## src/rtl/alu_pkg.sv

```systemverilog
// Shared opcode constants and FSM state encoding for the sequential ALU.
package alu_pkg;

  localparam logic [2:0] OP_PASSA = 3'b000;
  localparam logic [2:0] OP_CMP   = 3'b001;
  localparam logic [2:0] OP_PASSB = 3'b010;
  localparam logic [2:0] OP_ADD   = 3'b011;
  localparam logic [2:0] OP_NAND  = 3'b100;
  localparam logic [2:0] OP_ADC   = 3'b101;
  localparam logic [2:0] OP_XOR   = 3'b110;
  localparam logic [2:0] OP_MUL   = 3'b111;

  typedef enum logic {
    ST_IDLE = 1'b0,
    ST_MUL  = 1'b1
  } state_e;

endpackage

```

## src/rtl/alu_core.sv

```systemverilog
// Combinational single-cycle ALU datapath: logic ops plus (WIDTH+1)-bit
// arithmetic with carry/borrow and zero flags. Multiply is not handled here.
import alu_pkg::*;

module alu_core #(
  parameter int WIDTH = 4
) (
  input  logic [2:0]       cmd_i,
  input  logic [WIDTH-1:0] a_i,
  input  logic [WIDTH-1:0] b_i,
  input  logic             cin_i,
  output logic [WIDTH-1:0] res_o,
  output logic             cout_o,
  output logic             zero_o
);

  logic [WIDTH:0] ext_a;
  logic [WIDTH:0] ext_b;
  logic [WIDTH:0] sum;
  logic           arith;

  // Select the operation; arithmetic ops derive result and both flags from
  // the extended sum, all other ops leave both flags forced low.
  always_comb begin
    ext_a  = {1'b0, a_i};
    ext_b  = {1'b0, b_i};
    sum    = '0;
    arith  = 1'b0;
    res_o  = '0;
    cout_o = 1'b0;
    zero_o = 1'b0;
    case (cmd_i)
      OP_PASSA: res_o = a_i;
      OP_CMP: begin
        sum   = ext_a - ext_b;
        arith = 1'b1;
      end
      OP_PASSB: res_o = b_i;
      OP_ADD: begin
        sum   = ext_a + ext_b;
        arith = 1'b1;
      end
      OP_NAND: res_o = ~(a_i & b_i);
      OP_ADC: begin
        sum   = ext_a + ext_b + {{WIDTH{1'b0}}, cin_i};
        arith = 1'b1;
      end
      OP_XOR: res_o = a_i ^ b_i;
      default: res_o = '0;
    endcase
    if (arith) begin
      res_o  = sum[WIDTH-1:0];
      cout_o = sum[WIDTH];
      zero_o = (sum == '0);
    end
  end

endmodule

```

## src/rtl/alu_seq.sv

```systemverilog
// Sequential ALU: single-cycle ops complete in one cycle through alu_core;
// unsigned multiply runs as a WIDTH-step shift-add while in_ready is low.
import alu_pkg::*;

module alu_seq #(
  parameter int WIDTH = 4
) (
  input  logic             clk,
  input  logic             reset,
  input  logic             in_valid,
  output logic             in_ready,
  input  logic [2:0]       command,
  input  logic [WIDTH-1:0] A,
  input  logic [WIDTH-1:0] B,
  output logic [WIDTH-1:0] result,
  output logic             carry,
  output logic             zero,
  output logic             out_valid
);

  localparam int         PW        = 2 * WIDTH;
  localparam logic [5:0] LAST_STEP = 6'(WIDTH - 1);

  state_e           state_q, state_d;
  logic             accept;
  logic             mul_last;
  logic [PW-1:0]    mcand_q, mcand_d;
  logic [PW-1:0]    acc_q, acc_d;
  logic [PW-1:0]    acc_sum;
  logic [WIDTH-1:0] mplier_q, mplier_d;
  logic [5:0]       step_q, step_d;
  logic [WIDTH-1:0] result_q, result_d;
  logic             carry_q, carry_d;
  logic             zero_q, zero_d;
  logic             vld_q, vld_d;
  logic [WIDTH-1:0] core_res;
  logic             core_cout;
  logic             core_zero;

  alu_core #(.WIDTH(WIDTH)) u_core (
    .cmd_i  (command),
    .a_i    (A),
    .b_i    (B),
    .cin_i  (carry_q),
    .res_o  (core_res),
    .cout_o (core_cout),
    .zero_o (core_zero)
  );

  assign accept   = in_valid && in_ready;
  assign mul_last = (state_q == ST_MUL) && (step_q == LAST_STEP);
  // One shift-add step: add the shifted multiplicand when the current multiplier LSB is set.
  assign acc_sum  = acc_q + (mplier_q[0] ? mcand_q : {PW{1'b0}});

  // FSM state register.
  always_ff @(posedge clk) begin
    if (reset) state_q <= ST_IDLE;
    else       state_q <= state_d;
  end

  // FSM next state: enter MUL on an accepted multiply, leave after the last step.
  always_comb begin
    state_d = state_q;
    case (state_q)
      ST_IDLE: if (accept && command == OP_MUL) state_d = ST_MUL;
      ST_MUL:  if (step_q == LAST_STEP)         state_d = ST_IDLE;
      default: state_d = ST_IDLE;
    endcase
  end

  // FSM outputs: commands are only taken while idle.
  always_comb begin
    in_ready = (state_q == ST_IDLE);
  end

  // Multiplier next state: load operands on accept, shift one step per MUL cycle.
  always_comb begin
    mcand_d  = mcand_q;
    mplier_d = mplier_q;
    acc_d    = acc_q;
    step_d   = step_q;
    if (state_q == ST_MUL) begin
      mcand_d  = mcand_q << 1;
      mplier_d = mplier_q >> 1;
      acc_d    = acc_sum;
      step_d   = step_q + 6'd1;
    end else if (accept && command == OP_MUL) begin
      mcand_d  = {{WIDTH{1'b0}}, A};
      mplier_d = B;
      acc_d    = '0;
      step_d   = '0;
    end
  end

  // Multiplier registers.
  always_ff @(posedge clk) begin
    if (reset) begin
      mcand_q  <= '0;
      mplier_q <= '0;
      acc_q    <= '0;
      step_q   <= '0;
    end else begin
      mcand_q  <= mcand_d;
      mplier_q <= mplier_d;
      acc_q    <= acc_d;
      step_q   <= step_d;
    end
  end

  // Output next state: load on a completion, otherwise hold and drop out_valid.
  always_comb begin
    result_d = result_q;
    carry_d  = carry_q;
    zero_d   = zero_q;
    vld_d    = 1'b0;
    if (mul_last) begin
      result_d = acc_sum[WIDTH-1:0];
      carry_d  = |acc_sum[PW-1:WIDTH];
      zero_d   = (acc_sum == '0);
      vld_d    = 1'b1;
    end else if (accept && command != OP_MUL) begin
      result_d = core_res;
      carry_d  = core_cout;
      zero_d   = core_zero;
      vld_d    = 1'b1;
    end
  end

  // Output registers.
  always_ff @(posedge clk) begin
    if (reset) begin
      result_q <= '0;
      carry_q  <= 1'b0;
      zero_q   <= 1'b0;
      vld_q    <= 1'b0;
    end else begin
      result_q <= result_d;
      carry_q  <= carry_d;
      zero_q   <= zero_d;
      vld_q    <= vld_d;
    end
  end

  assign result    = result_q;
  assign carry     = carry_q;
  assign zero      = zero_q;
  assign out_valid = vld_q;

endmodule

```

## config.mk

```make
export PLATFORM = asap7
export DESIGN_NAME = alu_seq
export DESIGN_NICKNAME = d
export VERILOG_FILES = /design/src/rtl/alu_pkg.sv /design/src/rtl/alu_core.sv /design/src/rtl/alu_seq.sv
export SDC_FILE = /design/constraint.sdc
export NUM_CORES = 1
export LEC_CHECK = 0
export BUFFER_PORTS_ARGS = -buffer_cell BUFx4_ASAP7_75t_R
export CORE_ASPECT_RATIO = 0.6
export CORE_MARGIN = 1.5
export CORE_UTILIZATION = 55
export CORNER = WC
export CTS_BUF_LIST = BUFx2_ASAP7_75t_R BUFx4_ASAP7_75t_R BUFx8_ASAP7_75t_R
export CTS_CLUSTER_DIAMETER = 25
export DETAILED_ROUTE_END_ITERATION = 8
export GPL_TIMING_DRIVEN = 0
export HOLD_SLACK_MARGIN = 6.0
export PLACE_DENSITY = 0.73
export SETUP_SLACK_MARGIN = 50.0
export SLEW_MARGIN = 20
export SYNTH_ARGS = -nofsm -noshare
export SYNTH_HDL_FRONTEND = slang
export SYNTH_SLANG_ARGS = --single-unit
```

## constraint.sdc

```tcl
# times in ps, capacitances in fF
create_clock -name clk -period 2110 [get_ports clk]
set_input_delay 633 -clock clk [delete_from_list [all_inputs] [get_ports clk]]
set_output_delay 633 -clock clk [all_outputs]
set_load 0.5 [all_outputs]
```

==> flow_summary.json, run 1 <==
{
  "worstSetupEndpointType": "flop",
  "grt_pass1_wl_um": 1410,
  "nets": 395,
  "die_y_um": 9.73,
  "final_cell_mix": "INVx1 (39), DFFHQNx1 (34), NOR2x1 (27)",
  "synth_flop_cell": "DFFHQNx1",
  "ioPinCount": 22,
  "cts_setup_buffers": 0,
  "drv_cap": 0,
  "grt_overflow_total": 0,
  "cp.required_ps": 2188,
  "wl_m4_um": 133,
  "worst_slack_ps": 959,
  "core_area_um2": 72.4,
  "cts_tree": "built",
  "yosys_warnings": 1,
  "synthTopCellsByArea": "DFFHQNx1 (24%), OA21x2 (5.9%), NOR2x1 (5.7%), XNOR2x2 (5.4%), OR3x1 (5.3%)",
  "synth-adder-area-share": 0.0467,
  "portBuffers": 20,
  "postLayoutCoreUtil": 0.631,
  "slew_violations": 0,
  "max_freq_mhz": 869,
  "grt_max_degree": 11,
  "synth_comb_area_leader": "compound AO/OA/AOI/OAI gates",
  "cts_buffers": 5,
  "track_usage": 0.0800,
  "synth_compound_area_frac": 0.278,
  "firstDrtPassIters": 4,
  "finalPower_w": 0.0000344,
  "synth_cells": 349,
  "start_kind": "input port",
  "drt-m2-wl_um": 391,
  "worst_pin_slew_ps": 161,
  "area_growth_pct": 10.1,
  "cts_sinks": 34,
  "first_global_vias": 2814,
  "irDropWorstVdd_mv": 0.512,
  "insertedDiodeCount": 0,
  "syn_area_per_cell_um2": 0.119,
  "yosysTopAreaCell": "DFFHQNx1",
  "async_flop_share": 0,
  "drtIter0Drc": 51,
  "clk_latency_ps": 80,
  "viasPerCell": 7.87,
  "syn-cell-area_um2": 41.5,
  "rsz0062_at_grt": "false",
  "place_hpwl_um": 704,
  "slew-limit-headroom": 0.496,
  "vias": 3338,
  "status": "completed",
  "wire_per_inst_um": 2.12,
  "drive_above_1_share": 0.362,
  "htreeDepth": 2,
  "start_util": 0.573,
  "cts_hold_buffers": 0,
  "synth_xor_area_frac": 0.0741,
  "synth-seq-cells": 34,
  "setup_viol": 0,
  "synth.distinct_cells": 39,
  "clkTransAtPathRegs_ps": 31,
  "die_w_um": 14.2,
  "dp_slack_ps": 885,
  "period_share": 0.545,
  "gp_congestion": 0.576,
  "hold_class": "flop to flop",
  "crit_fanout": 5,
  "hold_viol_final": 0,
  "critical_path_class": "input port to flop",
  "post-route-min-period_ps": 1151,
  "wl_m3_um": 359,
  "synth_nets": 368,
  "cts.root.buffer_cell": "BUFx4",
  "clock_path_buffers": 2,
  "yosys.area_share.simple": 0.270,
  "ant_nets": 0,
  "wirelength_um": 898,
  "layout_commonest_cell": "INVx1",
  "ys_seq_area_frac": 0.239,
  "fin_skew_ps": 4.26,
  "die_area_um2": 138,
  "synth_top_area_frac": 0.239,
  "route.detailed.drc": 0,
  "p_per_area_nw_per_um2": 752,
  "cts_resized": 0,
  "cp.arrival_ps": 1228,
  "fin_tns_setup_ps": 0,
  "p_leak_nw": 585,
  "rows": 24
}
## worst paths after layout
check	from	endpoint	slack (ps)	cells past startpoint
hold / removal	mplier_q[1]	mplier_q[0]	83	1
hold reg to reg	mplier_q[1]	mplier_q[0]	83	1
setup / recovery	B[0]	carry	959	12
setup reg to reg	mplier_q[0]	carry	1364	13
## metrics by stage
step / instance area, um2 / hold WS [ps] / cells
finish: 45.7 / 83.0 / 424
global route: 45.7 / 87.1 / 424
CTS: 45.7 / 83.8 / 424
detailed placement: 45.0 / 83.5 / 417
global placement: 45.0 / 83.1 / 417
floorplan: 41.5 / 81.0 / 349
## final cells by class
class	count	area, um2
Multi-Input combinational cell	250	27.8
Fill cell	403	26.7
Sequential cell	34	9.91
Buffer	26	2.10
Timing Repair Buffer	20	2.04
Inverter	39	1.71
Tap cell	48	1.40
Clock buffer	6	0.685
Clock inverter	1	0.0729
## cells in the mapped netlist, types with 9 or more instances
library cell,count
INVx1,39
AND3x1,15
BUFx2,20
AO21x1,16
DFFHQNx1,34
AOI21x1,16
XNOR2x2,14
OA21x2,24
NOR2x1,27
OR3x1,25
NAND2x1,15
AOI211x1,9
OR2x2,14
OR4x1,9
## critical path, stage by stage
cell and delay, ps:
BUFx4 41, AND2x2 45, MAJx2 48, MAJx2 42, INVx1 19, FAx1 136
AND3x1 53, AOI21x1 25, OAI22x1 24, OR5x1 75, OA211x2 58, BUFx6f 27
## power breakdown
| group | total (W) | switching, W | internal, W |
|---|---|---|---|
| logic | 0.00000870 | 0.00000430 | 0.00000392 |
| registers | 0.0000159 | 0.000000285 | 0.0000155 |
| clock network | 0.00000975 | 0.00000499 | 0.00000474 |
## metal layers
metal	vias up	track usage	share of wire
M7	-	0	0
M5	2	0.0118	0.014
M1	1258	-	-
M4	26	0.0341	0.15
M6	0	0	0
M2	1793	0.228	0.44
M3	259	0.120	0.40
## flip-flops by register name, indices dropped and copies added, names as in the netlist
name,flops
out_valid,1
carry,1
mcand_q,8
step_q,6
zero,1
acc_q,8
state_q,1
result,4
mplier_q,4
## cell families after synthesis
logic type,Yosys count
AO/OA/AOI/OAI,96
buffers and inverters,65
flip-flops,34
AND/OR/NAND/NOR,123
XOR/XNOR,19
adder cells (fa/ha/maj),12
Note: power is estimated with default switching activity, not from simulation.
==> inputs of run 2 (changes only) <==
--- a/config.mk
+++ b/config.mk
@@ -5,6 +5,7 @@
 export SDC_FILE = /design/constraint.sdc
 export NUM_CORES = 1
 export LEC_CHECK = 0
+export ABC_AREA = 1
 export BUFFER_PORTS_ARGS = -buffer_cell BUFx4_ASAP7_75t_R
 export CORE_ASPECT_RATIO = 0.6
 export CORE_MARGIN = 1.5
@@ -15,7 +16,7 @@
 export DETAILED_ROUTE_END_ITERATION = 8
 export GPL_TIMING_DRIVEN = 0
 export HOLD_SLACK_MARGIN = 6.0
-export PLACE_DENSITY = 0.73
+export PLACE_DENSITY = 0.72
 export SETUP_SLACK_MARGIN = 50.0
 export SLEW_MARGIN = 20
 export SYNTH_ARGS = -nofsm -noshare
==> constraint.sdc (replaced) <==
# times in ps, capacitances in fF
create_clock -name clk -period 1110 [get_ports clk]
set_input_delay 333 -clock clk [delete_from_list [all_inputs] [get_ports clk]]
set_output_delay 333 -clock clk [all_outputs]
set_load 0.5 [all_outputs]
==> run 2 against run 1 <==
Sequential power increased by 91%. Register-to-register slack lost 820 ps. Synthesized cell count is 8.0% higher. Power is 92% higher. Final cell count rose by 6.4%. Largest cell class unchanged. Largest power group unchanged. Setup slack lost 600 ps.
==> flow_summary.json, run 2 <==
{
  "status": "completed",
  "setup_viol": 0,
  "clk_latency_ps": 82,
  "cts_sinks": 34,
  "grt_pass1_wl_um": 1360,
  "die_y_um": 9.87,
  "synth_compound_area_frac": 0.285,
  "async_flop_share": 0,
  "firstDrtPassIters": 3,
  "rows": 24,
  "synthTopCellsByArea": "DFFHQNx1 (23%), INVx1 (6.9%), AOI21x1 (6.7%), NAND2x1 (6.3%), OAI21x1 (6.2%)",
  "synth_xor_area_frac": 0.0708,
  "worst_pin_slew_ps": 167,
  "yosys.area_share.simple": 0.287,
  "synthTopCellsByCount": "INVx1 (68), DFFHQNx1 (34), NAND2x1 (31)",
  "post-route-min-period_ps": 750,
  "hold_class": "flop to flop",
  "fin_tns_setup_ps": 0,
  "period_share": 0.676,
  "cts_hold_buffers": 0,
  "finalPower_w": 0.0000659,
  "drv_cap": 0,
  "max_freq_mhz": 1330,
  "start_util": 0.586,
  "clkPwrFrac": 0.296,
  "route.detailed.drc": 0,
  "ant_nets": 0,
  "cts.root.buffer_cell": "BUFx4",
  "syn_area_per_cell_um2": 0.115,
  "gp_congestion": 0.577,
  "nets": 421,
  "switching_share": 0.295,
  "p_sw_w": 0.0000194,
  "synth_top_area_frac": 0.229,
  "vias": 3191,
  "synth.distinct_cells": 33,
  "p_seq_frac": 0.459,
  "cts_tree": "built",
  "fin_skew_ps": 5.53,
  "critical_path_class": "input port to flop",
  "syn-cell-area_um2": 43.2,
  "cp.arrival_ps": 809,
  "wire_per_inst_um": 1.86,
  "yosysTopAreaCell": "DFFHQNx1",
  "first_global_vias": 2823,
  "portBuffers": 18,
  "final_cell_mix": "INVx1 (68), DFFHQNx1 (34), NAND2x1 (31)",
  "slew_violations": 0,
  "hold_viol_final": 0,
  "p_per_area_nw_per_um2": 1390,
  "cts_resized": 0,
  "layout_commonest_cell": "INVx1",
  "place_hpwl_um": 690,
  "drive_above_1_share": 0.280,
  "yosys_warnings": 1,
  "rsz0062_at_grt": "false",
  "die_area_um2": 143,
  "p_leak_nw": 606,
  "yosysMostFrequentCell": "INVx1",
  "htreeDepth": 2,
  "die_w_um": 14.4,
  "clkTransAtPathRegs_ps": 33,
  "cp.required_ps": 1169,
  "irDropWorstVdd_mv": 0.447,
  "worstSetupEndpointType": "flop",
  "synth_nets": 396,
  "slew-limit-headroom": 0.478,
  "ys_seq_area_frac": 0.229,
  "synth-seq-cells": 34,
  "track_usage": 0.0742,
  "wirelength_um": 840,
  "clock_path_buffers": 2,
  "synth_flop_cell": "DFFHQNx1",
  "combPwrFrac": 0.244,
  "p_int_w": 0.0000459,
  "viasPerCell": 7.08,
  "start_kind": "input port",
  "synth_comb_area_leader": "simple AND/OR/NAND/NOR gates",
  "core_area_um2": 73.8,
  "grt_overflow_total": 0,
  "crit_fanout": 7,
  "reg.largest.list": "acc_q: 8 flops, mcand_q: 8 flops, step_q: 6 flops",
  "area_growth_pct": 9.41,
  "synth-adder-area-share": 0.0236,
  "ioPinCount": 22,
  "drtIter0Drc": 48,
  "cts_buffers": 5,
  "cts_setup_buffers": 0,
  "synth_cells": 377,
  "grt_max_degree": 12,
  "insertedDiodeCount": 0
}
-- run 2: metrics by stage --
| step | setup WS (ps) | cells | hold WS [ps] | util | instance area, um2 |
|---|---|---|---|---|---|
| floorplan | 376 | 377 | 94.4 | - | 43.2 |
| CTS | 374 | 451 | 97.9 | 0.641 | 47.3 |
| detailed placement | 283 | 443 | 97.6 | 0.629 | 46.5 |
| finish | 360 | 451 | 97.1 | 0.641 | 47.3 |
| global placement | 291 | 443 | 96.8 | 0.629 | 46.5 |
| global route | 355 | 451 | 102 | 0.641 | 47.3 |
-- run 2: final timing paths --
check | startpoint | to | slack (ps) | depth (start not counted)
hold / removal | mplier_q[2] | mplier_q[2] | 97 | 2
hold reg to reg | mplier_q[2] | mplier_q[2] | 97 | 2
setup reg to reg | mplier_q[0] | zero | 544 | 9
setup / recovery | A[1] | result[3] | 360 | 10
-- run 2: routing by layer --
metal,vias to the layer above,routed length [um],track usage
M7,-,0,0
M6,0,0,0
M5,2,20,0.0192
M4,22,99,0.0257
M3,213,321,0.108
M2,1696,397,0.212
M1,1258,-,-
-- run 2: power by group through the flow --
stage                     clock network [W]  logic (W)  registers, W
after floorplan                           0  0.0000122     0.0000313
after global placement                    0  0.0000159     0.0000314
after detailed placement                  0  0.0000160     0.0000314
after CTS                         0.0000200  0.0000160     0.0000303
after global routing              0.0000209  0.0000168     0.0000303
final                             0.0000195  0.0000161     0.0000303
-- run 2: area by class of cell --
class / instances / area (um2)
inverter: 69 / 3.03
fill: 421 / 26.5
tap: 48 / 1.40
clock inverter: 2 / 0.146
timing repair buffer: 18 / 1.84
buffer: 16 / 1.47
sequential: 34 / 9.91
multi-input combinational: 258 / 28.8
clock buffer: 6 / 0.685
-- run 2: cell families (layout without fill, tap and decap cells) --
family                   after synthesis  after routing
AND/OR/NAND/NOR                      125            125
AO/OA/AOI/OAI                        109            109
buffers and inverters                 85            111
flip-flops                            34             34
XOR/XNOR                              19             19
adder cells (fa/ha/maj)                5              5
-- run 2: worst max-delay path, stage by stage --
cell and delay, ps:
BUFx4 44, XOR2x2 74, AO21x1 39, OAI21x1 25
FAx1 128, NAND2x1 64, AOI21x1 36, INVx1 23
OAI21x1 20, AOI21x1 20
==> inputs of run 3 (changes only) <==
--- a/config.mk
+++ b/config.mk
@@ -5,7 +5,7 @@
 export SDC_FILE = /design/constraint.sdc
 export NUM_CORES = 1
 export LEC_CHECK = 0
-export ABC_AREA = 1
+export ABC_AREA = 0
 export BUFFER_PORTS_ARGS = -buffer_cell BUFx4_ASAP7_75t_R
 export CORE_ASPECT_RATIO = 0.6
 export CORE_MARGIN = 1.5
@@ -16,7 +16,7 @@
 export DETAILED_ROUTE_END_ITERATION = 8
 export GPL_TIMING_DRIVEN = 0
 export HOLD_SLACK_MARGIN = 6.0
-export PLACE_DENSITY = 0.72
+export PLACE_DENSITY = 0.73
 export SETUP_SLACK_MARGIN = 50.0
 export SLEW_MARGIN = 20
 export SYNTH_ARGS = -nofsm -noshare
==> constraint.sdc (replaced) <==
# times in ps, capacitances in fF
create_clock -name clk -period 773 [get_ports clk]
set_input_delay 231.9 -clock clk [delete_from_list [all_inputs] [get_ports clk]]
set_output_delay 231.9 -clock clk [all_outputs]
set_load 0.5 [all_outputs]
==> run 3 against run 2 <==
Worst hold slack worse by 13 ps. Final cell count down 5.1%. Global-route usage up 0.65 points. Largest cell class unchanged. Power up 40%. Clock skew down 1.6 ps.
==> flow_summary.json, run 3 (synthesis results as in run 1) <==
{
  "slew-limit-headroom": 0.500,
  "clkTransAtPathRegs_ps": 31,
  "setup_viol": 0,
  "ant_nets": 0,
  "p_int_w": 0.0000652,
  "area_growth_pct": 11.0,
  "place_hpwl_um": 711,
  "clkPwrFrac": 0.275,
  "cp.required_ps": 852,
  "dpl-instance-area_um2": 45.1,
  "portBuffers": 20,
  "firstDrtPassIters": 4,
  "cts.root.buffer_cell": "BUFx4",
  "rsz0062_at_grt": "false",
  "start_util": 0.573,
  "core_area_um2": 72.4,
  "first_global_vias": 2877,
  "ioPinCount": 22,
  "wirelength_um": 917,
  "clock_path_buffers": 2,
  "hold_class": "flop to flop",
  "post-route-min-period_ps": 706,
  "p_per_area_nw_per_um2": 2000,
  "htreeDepth": 2,
  "hold_viol_final": 0,
  "reg.largest.list": "acc_q: 8 flops, mcand_q: 8 flops, step_q: 6 flops",
  "worst_pin_slew_ps": 160,
  "die_area_um2": 138,
  "track_usage": 0.0806,
  "drtIter0Drc": 55,
  "period_share": 0.913,
  "status": "completed",
  "fin_area_um2": 46.1,
  "irDropWorstVdd_mv": 1.35,
  "fillers": 440,
  "combPwrFrac": 0.257,
  "die_w_um": 14.2,
  "grt_overflow_total": 0,
  "viasPerCell": 7.74,
  "drv_cap": 0,
  "drive_above_1_share": 0.371,
  "p_sw_w": 0.0000265,
  "cp.arrival_ps": 785,
  "clk_latency_ps": 80,
  "worstSetupEndpointType": "flop",
  "max_freq_mhz": 1420,
  "rows": 24,
  "wire_per_inst_um": 2.14,
  "fin_tns_setup_ps": 0,
  "layout_commonest_cell": "INVx1",
  "nets": 398,
  "critical_path_class": "flop to flop",
  "slew_violations": 0,
  "insertedDiodeCount": 0,
  "crit_fanout": 10,
  "p_leak_nw": 593,
  "p_seq_frac": 0.469,
  "switching_share": 0.287,
  "grt_max_degree": 11,
  "die_y_um": 9.73,
  "start_kind": "flop",
  "cts_buffers": 5,
  "gp_congestion": 0.590,
  "grt_pass1_wl_um": 1410,
  "cts_tree": "built",
  "route.detailed.drc": 0,
  "vias": 3312,
  "cts_hold_buffers": 0,
  "final_cell_mix": "INVx1 (38), DFFHQNx1 (34), NOR2x1 (27)",
  "cts_sinks": 34,
  "finalPower_w": 0.0000923,
  "fin_skew_ps": 3.94
}
-- run 3: changes by cell type in the layout (fill, tap and decap cells not counted), sizes merged, moves of 14 or more --
cell,before,now
OR3,6,25
NAND2,34,15
INV,71,40
XNOR2,2,16
BUF,40,56
OAI21,23,3
AND2,24,8
XOR2,17,3
AO22,15,1
OR2,0,14
-- run 3: cell type report --
cell class | instances | area (um2) | share of cell area
Clock inverter | 1 | 0.0729 | 0.00158
Buffer | 26 | 2.20 | 0.0478
Sequential cell | 34 | 9.91 | 0.215
Inverter | 39 | 1.72 | 0.0373
Timing Repair Buffer | 23 | 2.27 | 0.0493
Tap cell | 48 | 1.40 | 0.0304
Multi-Input combinational cell | 250 | 27.9 | 0.604
Clock buffer | 7 | 0.656 | 0.0142
-- run 3: stage by stage --
stage          cells   util  hold slack (ps)  worst slack (ps)
3_3_place_gp     417  0.622             83.1             -37.5
6_report         428  0.636             84.0              67.0
4_1_cts          428  0.636             84.3              58.0
5_1_grt          428  0.636             88.0              52.4
2_1_floorplan    349      -             81.0              50.6
3_5_place_dp     417  0.622             84.1             -37.5
-- run 3: critical path, cell delays in order, from the launching register on --
cell and delay, ps:
DFFHQNx1 84, BUFx6f 39, BUFx3 45, OR3x1 48, INVx1 32, FAx1 41
OR2x2 46, OR5x1 72, AO33x2 67, OA222x2 51, OA21x2 32, OR5x1 58
OA211x2 60, BUFx6f 27
-- run 3: layer usage --
layer | up-vias | routed length [um] | track usage
M5 | 0 | 15 | 0.0139
M3 | 255 | 365 | 0.124
M6 | 0 | 0 | 0
M1 | 1267 | - | -
M4 | 26 | 146 | 0.0327
M7 | - | 0 | 0
M2 | 1764 | 389 | 0.225
-- run 3: power groups by stage --
stage                logic, W  registers, W  clock network [W]
detailed placement  0.0000228     0.0000448                  0
CTS                 0.0000235     0.0000433          0.0000256
global route        0.0000247     0.0000433          0.0000269
floorplan           0.0000173     0.0000447                  0
global placement    0.0000227     0.0000448                  0
finish              0.0000237     0.0000433          0.0000254
-- run 3: final timing paths --
check | from | endpoint | slack [ps] | depth (start not counted)
max | mplier_q[0] | carry | 67 | 13
max reg2reg | mplier_q[0] | carry | 67 | 13
min | mplier_q[1] | mplier_q[0] | 84 | 1
min reg2reg | mplier_q[1] | mplier_q[0] | 84 | 1
-- run 3: repair_timing --
item	in CTS	in global routing
resized for setup	1	2
setup buffers	3	0
endpoints found under the setup margin	1	1
pin swaps	2	0
gates cloned	0	0
